<file path="src/rtl/cpu_issue_sequencer.sv">
// rtl/cpu_issue_sequencer.sv - single-issue instruction sequencer with per-resource recovery tracking
//
// Steps each accepted instruction through FETCH -> DECODE -> EXECUTE, produces a
// one-cycle completion pulse with the computed result, and keeps the target
// resource busy for RECOV cycles after completion.
//
// Ports:
//   clk, rst                         clock, asynchronous active-high reset
//   req_valid/req_ready              request handshake (accept = valid && ready at posedge)
//   req_addr, req_data               instruction address and operand
//   req_instr                        opcode: 0 NOP, 1 PASS, 2 INC, 3 DEC, 4 INV, 5-7 as PASS
//   req_res                          target resource index
//   mode                             0 IDLE, 1 FETCH, 2 DECODE, 3 EXECUTE
//   busy                             per-resource recovery flags
//   done_valid/done_addr/done_result completion pulse and its held payload
//   stall_cnt                        saturating count of stalled request cycles
module cpu_issue_sequencer #(
  parameter int ADDR_W   = 16,
  parameter int DATA_W   = 16,
  parameter int N_RES    = 4,
  parameter int EXEC_LAT = 2,
  parameter int RECOV    = 3,
  localparam int RES_W   = (N_RES > 1) ? $clog2(N_RES) : 1
) (
  input  logic              clk,
  input  logic              rst,
  input  logic              req_valid,
  output logic              req_ready,
  input  logic [ADDR_W-1:0] req_addr,
  input  logic [DATA_W-1:0] req_data,
  input  logic [2:0]        req_instr,
  input  logic [RES_W-1:0]  req_res,
  output logic [1:0]        mode,
  output logic [N_RES-1:0]  busy,
  output logic              done_valid,
  output logic [ADDR_W-1:0] done_addr,
  output logic [DATA_W-1:0] done_result,
  output logic [15:0]       stall_cnt
);

  localparam logic [1:0] S_IDLE   = 2'd0;
  localparam logic [1:0] S_FETCH  = 2'd1;
  localparam logic [1:0] S_DECODE = 2'd2;
  localparam logic [1:0] S_EXEC   = 2'd3;

  localparam logic [2:0] OP_NOP  = 3'd0;
  localparam logic [2:0] OP_INC  = 3'd2;
  localparam logic [2:0] OP_DEC  = 3'd3;
  localparam logic [2:0] OP_INV  = 3'd4;

  localparam int ECNT_W = (EXEC_LAT > 1) ? $clog2(EXEC_LAT) : 1;
  localparam int RCNT_W = (RECOV > 0) ? $clog2(RECOV + 1) : 1;

  logic [ADDR_W-1:0] cap_addr;
  logic [DATA_W-1:0] cap_data;
  logic [2:0]        cap_instr;
  logic [RES_W-1:0]  cap_res;
  logic [ECNT_W-1:0] ecnt;
  logic [RCNT_W-1:0] rcnt [N_RES];
  logic [DATA_W-1:0] exec_result;
  logic              complete;
  logic              res_ok;
  logic              busy_sel;
  logic [31:0]       req_res_ext;

  // Resource range check is done at 32 bits so a non-power-of-two N_RES
  // rejects the unused encodings.
  assign req_res_ext = 32'(req_res);
  assign res_ok      = (req_res_ext < 32'(N_RES));

  // Loop-based select keeps out-of-range indices from addressing past busy[].
  always_comb begin
    busy_sel = 1'b0;
    for (int i = 0; i < N_RES; i++) begin
      if (req_res_ext == 32'(i)) busy_sel = busy[i];
    end
  end

  assign req_ready = !rst && (mode == S_IDLE) && res_ok && !busy_sel;

  always_comb begin
    exec_result = cap_data;
    case (cap_instr)
      OP_INC:  exec_result = cap_data + DATA_W'(1);
      OP_DEC:  exec_result = cap_data - DATA_W'(1);
      OP_INV:  exec_result = ~cap_data;
      default: exec_result = cap_data;
    endcase
  end

  assign complete = (mode == S_EXEC) && (ecnt == '0);

  always_ff @(posedge clk or posedge rst) begin
    if (rst) begin
      mode        <= S_IDLE;
      ecnt        <= '0;
      cap_addr    <= '0;
      cap_data    <= '0;
      cap_instr   <= '0;
      cap_res     <= '0;
      done_valid  <= 1'b0;
      done_addr   <= '0;
      done_result <= '0;
    end else begin
      done_valid <= 1'b0;
      case (mode)
        S_IDLE: begin
          if (req_valid && req_ready) begin
            cap_addr  <= req_addr;
            cap_data  <= req_data;
            cap_instr <= req_instr;
            cap_res   <= req_res;
            mode      <= S_FETCH;
          end
        end
        S_FETCH: mode <= S_DECODE;
        S_DECODE: begin
          if (cap_instr == OP_NOP) begin
            mode <= S_IDLE;
          end else begin
            mode <= S_EXEC;
            ecnt <= ECNT_W'(EXEC_LAT - 1);
          end
        end
        S_EXEC: begin
          if (complete) begin
            mode        <= S_IDLE;
            done_valid  <= 1'b1;
            done_addr   <= cap_addr;
            done_result <= exec_result;
          end else begin
            ecnt <= ecnt - ECNT_W'(1);
          end
        end
        default: mode <= S_IDLE;
      endcase
    end
  end

  // Loading RECOV at the completion edge makes busy high for exactly RECOV
  // cycles starting with the done_valid cycle; RECOV=0 loads zero.
  always_ff @(posedge clk or posedge rst) begin
    if (rst) begin
      for (int i = 0; i < N_RES; i++) rcnt[i] <= '0;
    end else begin
      for (int i = 0; i < N_RES; i++) begin
        if (complete && (32'(cap_res) == 32'(i))) begin
          rcnt[i] <= RCNT_W'(RECOV);
        end else if (rcnt[i] != '0) begin
          rcnt[i] <= rcnt[i] - RCNT_W'(1);
        end
      end
    end
  end

  always_comb begin
    for (int i = 0; i < N_RES; i++) busy[i] = (rcnt[i] != '0);
  end

  always_ff @(posedge clk or posedge rst) begin
    if (rst) begin
      stall_cnt <= '0;
    end else if (req_valid && !req_ready && (stall_cnt != 16'hFFFF)) begin
      stall_cnt <= stall_cnt + 16'd1;
    end
  end

endmodule

</file>
<file path="config.mk">
export PLATFORM = asap7
export DESIGN_NAME = cpu_issue_sequencer
export DESIGN_NICKNAME = d
export VERILOG_FILES = /design/src/rtl/cpu_issue_sequencer.sv
export SDC_FILE = /design/constraint.sdc
export NUM_CORES = 1
export LEC_CHECK = 0
export ABC_AREA = 1
export BUFFER_PORTS_ARGS = -buffer_cell BUFx2_ASAP7_75t_R
export CORE_MARGIN = 1.5
export CORE_UTILIZATION = 45
export CORNER = TC
export CTS_CLUSTER_SIZE = 16
export DETAILED_ROUTE_END_ITERATION = 8
export PLACE_DENSITY_LB_ADDON = 0.08
export SLEW_MARGIN = 40
export SYNTH_ARGS = -nofsm -noshare
export SYNTH_HDL_FRONTEND = slang
export SYNTH_SLANG_ARGS = --single-unit
</file>
<file path="constraint.sdc">
# times in ps, capacitances in fF
create_clock -name clk -period 800 [get_ports clk]
set_input_delay 80 -clock clk [delete_from_list [all_inputs] [get_ports clk]]
set_output_delay 80 -clock clk [all_outputs]
set_load 1 [all_outputs]
</file>
# Word-level counts from Yosys, hierarchy flattened
# Cells that the tools add are included.
[totals]
ramBits = 0
latch_bits = 0
memories = 0
regBits = 97
rom_bits = 0
elab_cells = 95
out_inout_bits = 56
[classes]
eq_ne = 17
shift = 0
bitwise_logic = 2
n_mul = 0
muxes = 22
n_div = 0
reduce_logical = 31
addsub = 8
n_lt_le_gt_ge = 1
[ops]
columns = ["op", "n"]
rows = [
  ["one-hot mux 16 bit (3 select lines)", 1],
  ["adder 16 x 1 -> 16 bit, second input constant", 2],
  ["logical NOT 32 bit", 1],
  ["2-to-1 mux 2 bit", 11],
  ["nonzero test 2 bit", 9],
  ["inequality test 16 bit, second input constant", 1],
  ["inverter 16 bit", 1],
  ["subtractor 16 x 1 -> 16 bit, second input constant", 1],
  ["== test 2 bit, second input constant", 6],
  ["logical AND 1 bit", 11],
  ["2-to-1 mux 1 bit", 8],
  ["one-hot mux 2 bit (4 select lines)", 1],
  ["subtractor 2 x 1 -> 2 bit, second input constant", 4],
  ["== test 2 x 1 -> 1 bit, second input constant", 3],
  ["== test 3 x 2 -> 1 bit, second input constant", 2],
  ["inequality test 2 bit, second input constant", 3],
  ["AND reduction 2 bit", 3],
  ["logical NOT 2 bit", 2],
  ["== test 3 bit, second input constant", 1],
  ["logical NOT 1 bit", 3],
  ["logical NOT 3 bit", 1],
  ["< comparator 2 x 3 -> 1 bit, second input constant", 1],
  ["AND reduction 3 bit", 1],
  ["inequality test 2 x 1 -> 1 bit, second input constant", 1],
  ["other kinds (3)", 3],
]

# Depth between registers and ports, before layout
# Gate-level depths: netlist (run 1).
[logic_depth]
depth_word = 10
mapped_depth = 14
ltp_nobuf = 13

# Worst setup path before layout (run 1)
# Ideal clock, no wire load.
[synth_timing]
path_type = "input-to-output"
from = "input port rst"
to = "output port req_ready"
t_required_ps = 720.0
cell_stages = 6
setup_slack_ps = 170.8
arrival_ps = 549.2
n_path_buf = 2
path_cell_list = "INVx1 AND3x1 NAND3x1 INVx1 BUFx2 BUFx2"
[synth_via]
elab_chain_len = 4
[synth_lines]
columns = ["item", "line", "source"]
rows = [
  ["start: declaration", "26", "input logic rst,"],
  ["logical NOT 1 bit (no source line)", "--", ""],
  ["logical AND 1 bit (3 in a row)", "79", "assign req_ready = !rst && (mode == S_IDLE) && res_ok && !busy_sel;"],
  ["end: declaration", "28", "output logic req_ready,"],
]
# No other way between the ends.

# Final worst setup path (run 1)
[layout_timing]
from = "register rcnt[6] (netlist name)"
to = "register cap_addr[6]"
[layout_via]
elab_chain_len = 9
[layout_lines]
columns = ["item", "line", "source"]
rows = [
  ["start: declaration", "59", "logic [RCNT_W-1:0] rcnt [N_RES];"],
  ["start signal: indexed assignment", "148", "rcnt[i] <= RCNT_W'(RECOV);"],
  ["start signal: indexed assignment", "150", "rcnt[i] <= rcnt[i] - RCNT_W'(1);"],
  ["nonzero test 2 bit", "157", "for (int i = 0; i < N_RES; i++) busy[i] = (rcnt[i] != '0);"],
  ["2-to-1 mux 1 bit (4 in a row)", "75", "if (req_res_ext == 32'(i)) busy_sel = busy[i];"],
  ["logical NOT 1 bit", "79", ""],
  ["logical AND 1 bit", "79", ""],
  ["logical AND 1 bit", "108", "if (req_valid && req_ready) begin"],
  ["AND reduction 2 bit (no source line)", "--", ""],
  ["end signal: assignment", "109", "cap_addr <= req_addr;"],
  ["end: declaration", "54", "logic [ADDR_W-1:0] cap_addr;"],
]
# No other way between the ends.
# A chain may end at the register's enable or synchronous reset.

==> results of run 1 <==
==> final cells by class <==
| cell class | count | area, sq um | area share (%) |
|---|---|---|---|
| well taps | 102 | 2.974 | 2.901 |
| clock buffers | 11 | 1.196 | 1.166 |
| tie cells | 97 | 4.243 | 4.138 |
| flip-flops and latches | 97 | 36.77 | 35.86 |
| repair buffers | 107 | 8.486 | 8.275 |
| clock inverters | 5 | 0.7582 | 0.7394 |
| inverters | 113 | 5.059 | 4.934 |
| multi-input cells | 406 | 43.05 | 41.99 |
==> per-layer routing <==
layer	vias up	wire, um	global-route usage (%)
M2	3346	716	17.97
M3	297	886	15.68
M1	2293	-	-
M5	0	58	2.107
M4	66	139	2.192
M7	-	0	0
M6	0	0	0
==> per-stage QoR <==
stage	utilization [%]	area [sq um]	instances
after floorplan	-	91.40	738
after global placement	51.90	99.19	912
after detailed placement	52.48	100.3	920
after CTS	53.51	102.3	936
after global routing	53.66	102.5	938
final	53.66	102.5	938
==> cells in the final DEF (no fill, tap or decap), drive strengths merged <==
| cell type | n |
|---|---|
| BUF | 118 |
| INV | 117 |
| DFFASRHQN | 97 |
| TIEHI | 97 |
| AO21 | 72 |
| NAND2 | 71 |
| NOR2 | 62 |
| AOI21 | 47 |
| XOR2 | 35 |
| AND3 | 29 |
| OA21 | 24 |
| OAI21 | 23 |
| AND2 | 11 |
| OR3 | 6 |
| AOI22 | 6 |
| NAND3 | 6 |
| NOR3 | 6 |
| OR2 | 4 |
| AO32 | 1 |
| OA211 | 1 |
| OAI22 | 1 |
| FA | 1 |
| CKINVDC | 1 |
==> power groups by stage <==
stage	Combinational, uW	Clock (uW)	Sequential, uW
global placement	440	0	291
floorplan	376	0	284
finish	452	85.7	287
global route	477	91.5	292
CTS	450	87.9	287
detailed placement	448	0	292
==> registers in the layout, summed over array words and instances, names as in the netlist <==
register and count:
rcnt 8, cap_addr 16, ecnt 1, cap_instr 3, done_addr 16, stall_cnt 16
done_valid 1, mode 2, cap_data 16, cap_res 2, done_result 16
==> worst max-delay path: stages, from the launching register on <==
cell	delay, ps
DFFASRHQNx1	73
NAND2x1	25
NOR2x1	13
OR3x1	33
NAND3x1	20
INVx1	62
NAND2x1	77
BUFx3	69
OA21x2	38
==> path summary, 6_finish.rpt <==
check	startpoint	depth (start not counted)	slack, ps	to
max in group asynchronous	rst	3	635	cap_data[7]$_DFFE_PP0P_
worst min register to register	ecnt$_DFFE_PP0P_	1	55	mode[0]$_DFFE_PP0P_
worst min-delay path	rst	2	21	stall_cnt[4]$_DFFE_PP0P_
worst max-delay path	rcnt[6]$_DFFE_PP0P_	8	357	cap_addr[6]$_DFFE_PP0P_
min in group clk	req_addr[1]	2	28	cap_addr[1]$_DFFE_PP0P_
worst max register to register	rcnt[6]$_DFFE_PP0P_	8	357	cap_addr[6]$_DFFE_PP0P_
==> cell families after synthesis <==
group,after synthesis,synth area share (%)
other cells,1,0.05016
fa+ha+maj,1,0.2341
compound gates,175,20.83
simple gates,195,21.84
buf+inv,138,8.410
xor+xnor,35,6.470
flops,97,42.17
==> flow_metrics.tcl, run 1 <==
set metrics [dict create \
    status "finished, final reports clean" \
    die_w_um 16.92 \
    seq_power_share_pct 34.8 \
    first_pass_iters 3 \
    grt_max_degree 72 \
    switching_share_pct 43.93 \
    synthTopCellsByCount "INVx1 (111), DFFASRHQNx1 (97), AO21x1 (72)" \
    vias 6002 \
    place_hpwl_um 1379 \
    clock_sink_count 97 \
    htree_num_levels 3 \
    cp.arrival_ps 495 \
    worstHoldPathType "input port to asynchronous set/reset pin" \
    clockBufferDepth 2 \
    io_pins 96 \
    fin_worst_skew_ps 5.397 \
    drc 0 \
    netlist_instances 642 \
    end_kind "register" \
    dp_slack_ps 320.5 \
    routed_wl_um 1801 \
    synth_top_cell_by_area "DFFASRHQNx1" \
    area_delta_synth_final_pct 17.59 \
    nets 872 \
    max_slew.worst_pin.slew_ps 166.1 \
    cts_buffers 9 \
    track_usage_pct 7.778 \
    drtIter0Drc 101 \
    worst_hold_slack_ps 20.56 \
    cts_tree "done" \
    power.net_switching_uw 362.4 \
    path_clk_slew_ps 32 \
    setup_tns_ps 0 \
    ys_seq_area_share_pct 42.17 \
    rsz0062_at_grt "false" \
    num_rows 51 \
    p_int_uw 462.4 \
    final.min_clock_period_ps 442.7 \
    place.gp.congestion 0.5650 \
    dieArea_sq_um 286.3 \
    core_area_sq_um 191.1 \
    p_comb_share_pct 54.8 \
    critPathRequiredTime_ps 852 \
    drv_slew 0 \
    grt_pass1_vias 5750 \
    netlist_area_sq_um 87.20 \
    fill_cells 1056 \
    yosys-top-cells-area "DFFASRHQNx1 (42%), AO21x1 (7.2%), NAND2x1 (6.7%), AOI21x1 (6.3%), XOR2x2 (6.1%)" \
    p_per_area_nw_per_um2 8044 \
    die_y_um 16.92 \
    diodes 0 \
    ys_seq_elements 97 \
    synthArstFlopShare_pct 100.0 \
    setup_viol 0 \
    max_cap_violations 0 \
    yosysWarnings 1 \
    wire_per_inst_um 1.920 \
    insertion_delay_ps 68 \
    ys_types 35 \
    synth_top_cell_area_share_pct 42.17 \
    p_clk_share_pct 10.4 \
    vias_per_cell 6.399 \
    crit_type "register to register" \
    cts-root-buf "BUFx4" \
    max_freq_ghz 2.259 \
    cts_setup_buffers 0 \
    grt_pass1_wl_um 2858 \
    io_buffers 95 \
    avgSynthCellArea_sq_um 0.1358 \
    p_leak_uw 0.06972 \
    synth.most_common_cell "INVx1" \
    grt.overflow.total 0 \
    synth_ff_type "DFFASRHQNx1" \
    layout-drive-gt1-share_pct 25.60 \
    worst-path-max-fanout 33 \
    power.total_uw 824.9 \
    setup_slack_ps 357.3 \
    post-route-period-util_pct 55.34 \
    cts_hold_buf 0 \
    ant_nets 0 \
    hold_viol 0 \
    relSlewSlack_pct 48.10 \
    start_util_pct 45.63 \
    startpoint_type "register" \
    cts_resized 0 \
    irDropWorstVdd_mv 1.753 \
]
No activity file was read; power rests on OpenSTA's default activity.
==> inputs of run 2 (changes only) <==
==> constraint.sdc (replaced) <==
# times in ps, capacitances in fF
create_clock -name clk -period 435 [get_ports clk]
set_input_delay 43.5 -clock clk [delete_from_list [all_inputs] [get_ports clk]]
set_output_delay 43.5 -clock clk [all_outputs]
set_load 1 [all_outputs]
==> run 2 against run 1 <==
Final cell count rose by 3.0%. Die area did not move. Global-route usage fell by 0.068 points. Clock skew rose by 0.50 ps. Sequential power rose by 85%. Largest cell class unchanged. Via count rose by 1.8%. Power rose by 84%. Critical endpoint is now done_result[14]$_DFFE_PP0P_. First-iteration DRC count fell by 0.99%.
==> flow_metrics.tcl, run 2 (synthesized netlist as in run 1, its figures left out) <==
set metrics [dict create \
    status "finished, final reports clean" \
    cts_tree "done" \
    drtIter0Drc 100 \
    worst-path-max-fanout 13 \
    cts_buffers 9 \
    power.total_uw 1514 \
    max_freq_ghz 2.569 \
    drv_slew 0 \
    area_delta_synth_final_pct 20.00 \
    worstHoldPathType "input port to register" \
    post_dp_cell_area_sq_um 100.2 \
    fin_worst_skew_ps 5.893 \
    core_area_sq_um 191.1 \
    dieArea_sq_um 286.3 \
    final_common_cell "BUFx2" \
    clockBufferDepth 2 \
    io_pins 96 \
    rsz0062_at_grt "false" \
    startpoint_type "register" \
    wl_m4_um 137 \
    relSlewSlack_pct 47.27 \
    clock_sink_count 97 \
    crit_type "register to register" \
    max_slew.worst_pin.slew_ps 168.8 \
    post-route-period-util_pct 89.48 \
    irDropWorstVdd_mv 3.983 \
    layout-drive-gt1-share_pct 28.01 \
    diodes 0 \
    num_rows 51 \
    first_pass_iters 4 \
    drc 0 \
    top_layer_used "M5" \
    wire_per_inst_um 1.831 \
    hold_viol 0 \
    final.min_clock_period_ps 389.2 \
    m2_length_um 695 \
    insertion_delay_ps 69 \
    grt_pass1_vias 5846 \
    placed_cells 921 \
    place.gp.congestion 0.5655 \
    p_per_area_nw_per_um2 14470 \
    grt.overflow.total 0 \
    max_cap_violations 0 \
    io_buffers 95 \
    track_usage_pct 7.710 \
    grt_pass1_wl_um 2879 \
    die_y_um 16.92 \
    grt_max_degree 98 \
    post-route-cell-area_sq_um 104.6 \
    critPathRequiredTime_ps 485 \
    path_clk_slew_ps 32 \
    cp.arrival_ps 439 \
    place_hpwl_um 1313 \
    die_w_um 16.92 \
    fill_cells 1081 \
    cts-root-buf "BUFx4" \
    start_util_pct 45.63 \
    nets 900 \
    setup_viol 0 \
    cts_setup_buffers 0 \
    setup_tns_ps 0 \
    final_cell_mix "BUFx2 (124), INVx1 (109), DFFASRHQNx1 (97), TIEHIx1 (97), AO21x1 (72)" \
    routed_wl_um 1769 \
    vias 6110 \
    vias_per_cell 6.325 \
    m3_length_um 853 \
    dp_slack_ps 48.41 \
    stdcell_count 966 \
    ant_nets 0 \
    setup_slack_ps 45.78 \
    p_leak_uw 0.07095 \
    htree_num_levels 3 \
    end_kind "register" \
]
-- run 2: cell types whose count changed in the layout (fill, tap and decap cells not counted), sizes merged --
| cell | change |
|---|---|
| BUF | +26 |
| CKINVDC | +2 |
-- run 2: path summary, 6_finish.rpt --
kind	from	to	slack [ps]	cells after the start
min in group asynchronous	rst	done_addr[7]$_DFFE_PP0P_	20	3
max in group asynchronous	rst	cap_data[6]$_DFFE_PP0P_	367	3
max reg2reg	cap_instr[2]$_DFFE_PP0P_	done_result[14]$_DFFE_PP0P_	46	13
min	req_data[5]	cap_data[5]$_DFFE_PP0P_	3	3
max	cap_instr[2]$_DFFE_PP0P_	done_result[14]$_DFFE_PP0P_	46	13
min reg2reg	ecnt$_DFFE_PP0P_	mode[0]$_DFFE_PP0P_	54	1
-- run 2: layout make-up --
| type | count | area, sq um | share of cell area [%] |
|---|---|---|---|
| Multi-Input combinational cell | 406 | 43.05 | 41.15 |
| Sequential cell | 97 | 36.77 | 35.14 |
| Timing Repair Buffer | 135 | 10.18 | 9.725 |
| Inverter | 113 | 5.045 | 4.821 |
| Tie cell | 97 | 4.243 | 4.055 |
| Tap cell | 102 | 2.974 | 2.842 |
| Clock inverter | 7 | 1.458 | 1.393 |
| Clock buffer | 9 | 0.9185 | 0.8778 |
-- run 2: per-layer routing --
| metal | global-route usage [%] | vias up |
|---|---|---|
| M6 | 0 | 0 |
| M4 | 2.082 | 74 |
| M7 | 0 | - |
| M2 | 17.65 | 3383 |
| M1 | - | 2350 |
| M5 | 2.715 | 0 |
| M3 | 15.29 | 303 |
-- run 2: metrics by stage --
stage | hold slack [ps] | util [%]
final | 3.427 | 54.76
after global routing | 0.05953 | 54.76
after CTS | 0.09061 | 54.49
after detailed placement | 57.35 | 52.41
after global placement | 56.48 | 52.41
after floorplan | 54.17 | -
-- run 2: worst max-delay path, stage by stage, from the launching register on --
cell         delay (ps)
DFFASRHQNx1          84
INVx4                23
NOR2x2               25
NAND2x2              40
FAx1                 37
INVx1                20
NOR3x1               25
NAND2x1              22
OAI21x1              19
NAND2x1              22
NAND2x1              13
AOI21x1              14
NAND2x1              12
AOI21x1              12
-- run 2: repair_timing --
item | CTS | global route
resized for setup | 0 | 0
hold buffers | 22 | 7
endpoints found under the hold margin | 22 | 7
-- run 2: report_power, final --
| group | switching [uW] | internal, uW | leakage, uW |
|---|---|---|---|
| registers | 110 | 420 | 0.0166 |
| clock network | 108 | 50.7 | 0.00220 |
| logic | 457 | 368 | 0.0521 |
==> inputs of run 3 (changes only) <==
--- a/config.mk
+++ b/config.mk
@@ -7,7 +7,8 @@
 export LEC_CHECK = 0
 export ABC_AREA = 1
 export BUFFER_PORTS_ARGS = -buffer_cell BUFx2_ASAP7_75t_R
-export CORE_MARGIN = 1.5
+export CORE_ASPECT_RATIO = 1.5
+export CORE_MARGIN = 1.2
 export CORE_UTILIZATION = 45
 export CORNER = TC
 export CTS_CLUSTER_SIZE = 16
==> run 3 against run 2 <==
Sequential power barely moved. Routed wire length is 2.6% lower. Clock-buffer cell count rose by 2. Flip-flop and latch count is the same. Largest power group unchanged. Highest routed layer unchanged.
==> flow_metrics.tcl, run 3 (synthesized netlist as in run 1, its figures left out) <==
set metrics [dict create \
    startpoint_type "register" \
    track_usage_pct 8.061 \
    place.gp.congestion 0.5271 \
    multiInputGateArea_sq_um 43.05 \
    hold_viol 0 \
    grt_pass1_wl_um 2835 \
    dieArea_sq_um 267.7 \
    worstHoldPathType "input port to register" \
    drv_slew 0 \
    post-route-cell-area_sq_um 103.9 \
    p_int_uw 839.7 \
    seq_area_sq_um 36.77 \
    relSlewSlack_pct 47.89 \
    max_slew.worst_pin.slew_ps 166.7 \
    critical-path-top-delay-family "simple AND/OR/NAND/NOR gates" \
    dp_slack_ps 45.42 \
    switching_share_pct 43.86 \
    p_leak_uw 0.06983 \
    io_pins 96 \
    worst-path-max-fanout 13 \
    setup_viol 0 \
    htree_num_levels 3 \
    die_w_um 13.77 \
    critPathRequiredTime_ps 484 \
    setup_tns_ps 0 \
    use_m3_pct 18.39 \
    cts_buffers 9 \
    crit_type "register to register" \
    busiest_layer "M3" \
    grt_pass1_vias 5963 \
    insertion_delay_ps 68 \
    power.total_uw 1496 \
    cp.arrival_ps 439 \
    post-route-period-util_pct 89.60 \
    clock_sink_count 97 \
    cts_resized 0 \
    grt_use_m2_pct 15.54 \
    p_comb_share_pct 54.8 \
    worst_hold_slack_ps 3.683 \
    final.min_clock_period_ps 389.7 \
    irDropWorstVdd_mv 6.530 \
    cp_slowest_stage_delay_ps 85 \
    drtIter0Drc 137 \
    power.net_switching_uw 656.0 \
    fin_worst_skew_ps 5.662 \
    path_clk_slew_ps 30 \
    ant_nets 0 \
    path_cells "INVx4, NOR2x2, NAND2x2, FAx1, INVx1, NOR3x1, NAND2x1, OAI21x1, NAND2x1, NAND2x1, AOI21x1, NAND2x1, AOI21x1" \
    start_util_pct 46.16 \
    diodes 0 \
    cts-root-buf "BUFx4" \
    seq_power_share_pct 35.3 \
    grt_max_degree 98 \
    die_y_um 19.45 \
    routed_wl_um 1723 \
    p_per_area_nw_per_um2 14390 \
    vias 5940 \
    drc 0 \
    cts_tree "done" \
    clockBufferDepth 2 \
    fill_cells 1011 \
    max_cap_violations 0 \
    grt_use_m4_pct 2.221 \
    wire_per_inst_um 1.756 \
    cp_slowest_cell "DFFASRHQNx1" \
    max_freq_ghz 2.566 \
    nets 893 \
    place_hpwl_um 1322 \
    num_rows 62 \
    first_pass_iters 4 \
    status "finished, final reports clean" \
    io_buffers 95 \
    final_common_cell "BUFx2" \
    cp_num_buf_inv 2 \
    rsz0062_at_grt "false" \
    post_dp_cell_area_sq_um 100.7 \
    setup_slack_ps 45.26 \
    grt.overflow.total 0 \
    core_area_sq_um 188.9 \
    p_clk_share_pct 10.0 \
    layout-drive-gt1-share_pct 27.42 \
    vias_per_cell 6.055 \
    area_delta_synth_final_pct 19.18 \
    final_cell_mix "BUFx2 (118), INVx1 (109), DFFASRHQNx1 (97), TIEHIx1 (97), AO21x1 (72)" \
    end_kind "register" \
    worst_path_most_repeated_cell "NAND2x1" \
]
[run 3: cell count changes in the layout (fill, tap and decap cells not counted), sizes merged]
cell and change:
BUF -5, CKINVDC -3, INV +1
[run 3: area by class of cell]
cell class / count / area share (%)
inverters: 113 / 4.854
well taps: 124 / 3.479
repair buffers: 128 / 9.189
tie cells: 97 / 4.083
flip-flops and latches: 97 / 35.38
clock inverters: 5 / 0.4630
clock buffers: 11 / 1.122
multi-input cells: 406 / 41.43
[run 3: power by group through the flow]
| stage | Clock, uW | Sequential (uW) | Combinational (uW) |
|---|---|---|---|
| 6_report | 149 | 527 | 819 |
| 5_1_grt | 161 | 537 | 867 |
| 4_1_cts | 153 | 528 | 826 |
| 3_5_place_dp | 0 | 537 | 820 |
| 3_3_place_gp | 0 | 535 | 812 |
| 2_1_floorplan | 0 | 521 | 691 |
[run 3: repair_timing]
item                                   CTS  global route
hold buffers                            17             5
endpoints found under the hold margin   17             5
setup buffers                            0             0
[run 3: path summary, 6_finish.rpt]
path / cells after the start / end / slack, ps / from
max reg2reg: 13 / done_result[14]$_DFFE_PP0P_ / 45 / cap_instr[2]$_DFFE_PP0P_
min: 3 / cap_data[6]$_DFFE_PP0P_ / 4 / req_data[6]
min in group asynchronous: 3 / rcnt[5]$_DFFE_PP0P_ / 17 / rst
min reg2reg: 1 / stall_cnt[7]$_DFFE_PP0P_ / 56 / stall_cnt[7]$_DFFE_PP0P_
max: 13 / done_result[14]$_DFFE_PP0P_ / 45 / cap_instr[2]$_DFFE_PP0P_
max in group asynchronous: 3 / done_result[12]$_DFFE_PP0P_ / 366 / rst
[run 3: worst reg2reg max path: cells and delay by family (launching register included)]
kind                     cells  stage delay [ps]
AND/OR/NAND/NOR              7              161
buffers and inverters        2               44
adder cells (fa/ha/maj)      1               36
AO/OA/AOI/OAI                3               46
flip-flops                   1               85
[run 3: layer usage]
layer  wire length, um  share of wire, %
M6                   0                 0
M5                  72               4.2
M3                 958                56
M7                   0                 0
M4                 109               6.3
M2                 582                34
[run 3: metrics by stage]
step | util, % | std cells
2_1_floorplan | - | 738
3_3_place_gp | 53.29 | 943
3_5_place_dp | 53.29 | 943
4_1_cts | 54.82 | 976
5_1_grt | 55.01 | 981
6_report | 55.01 | 981
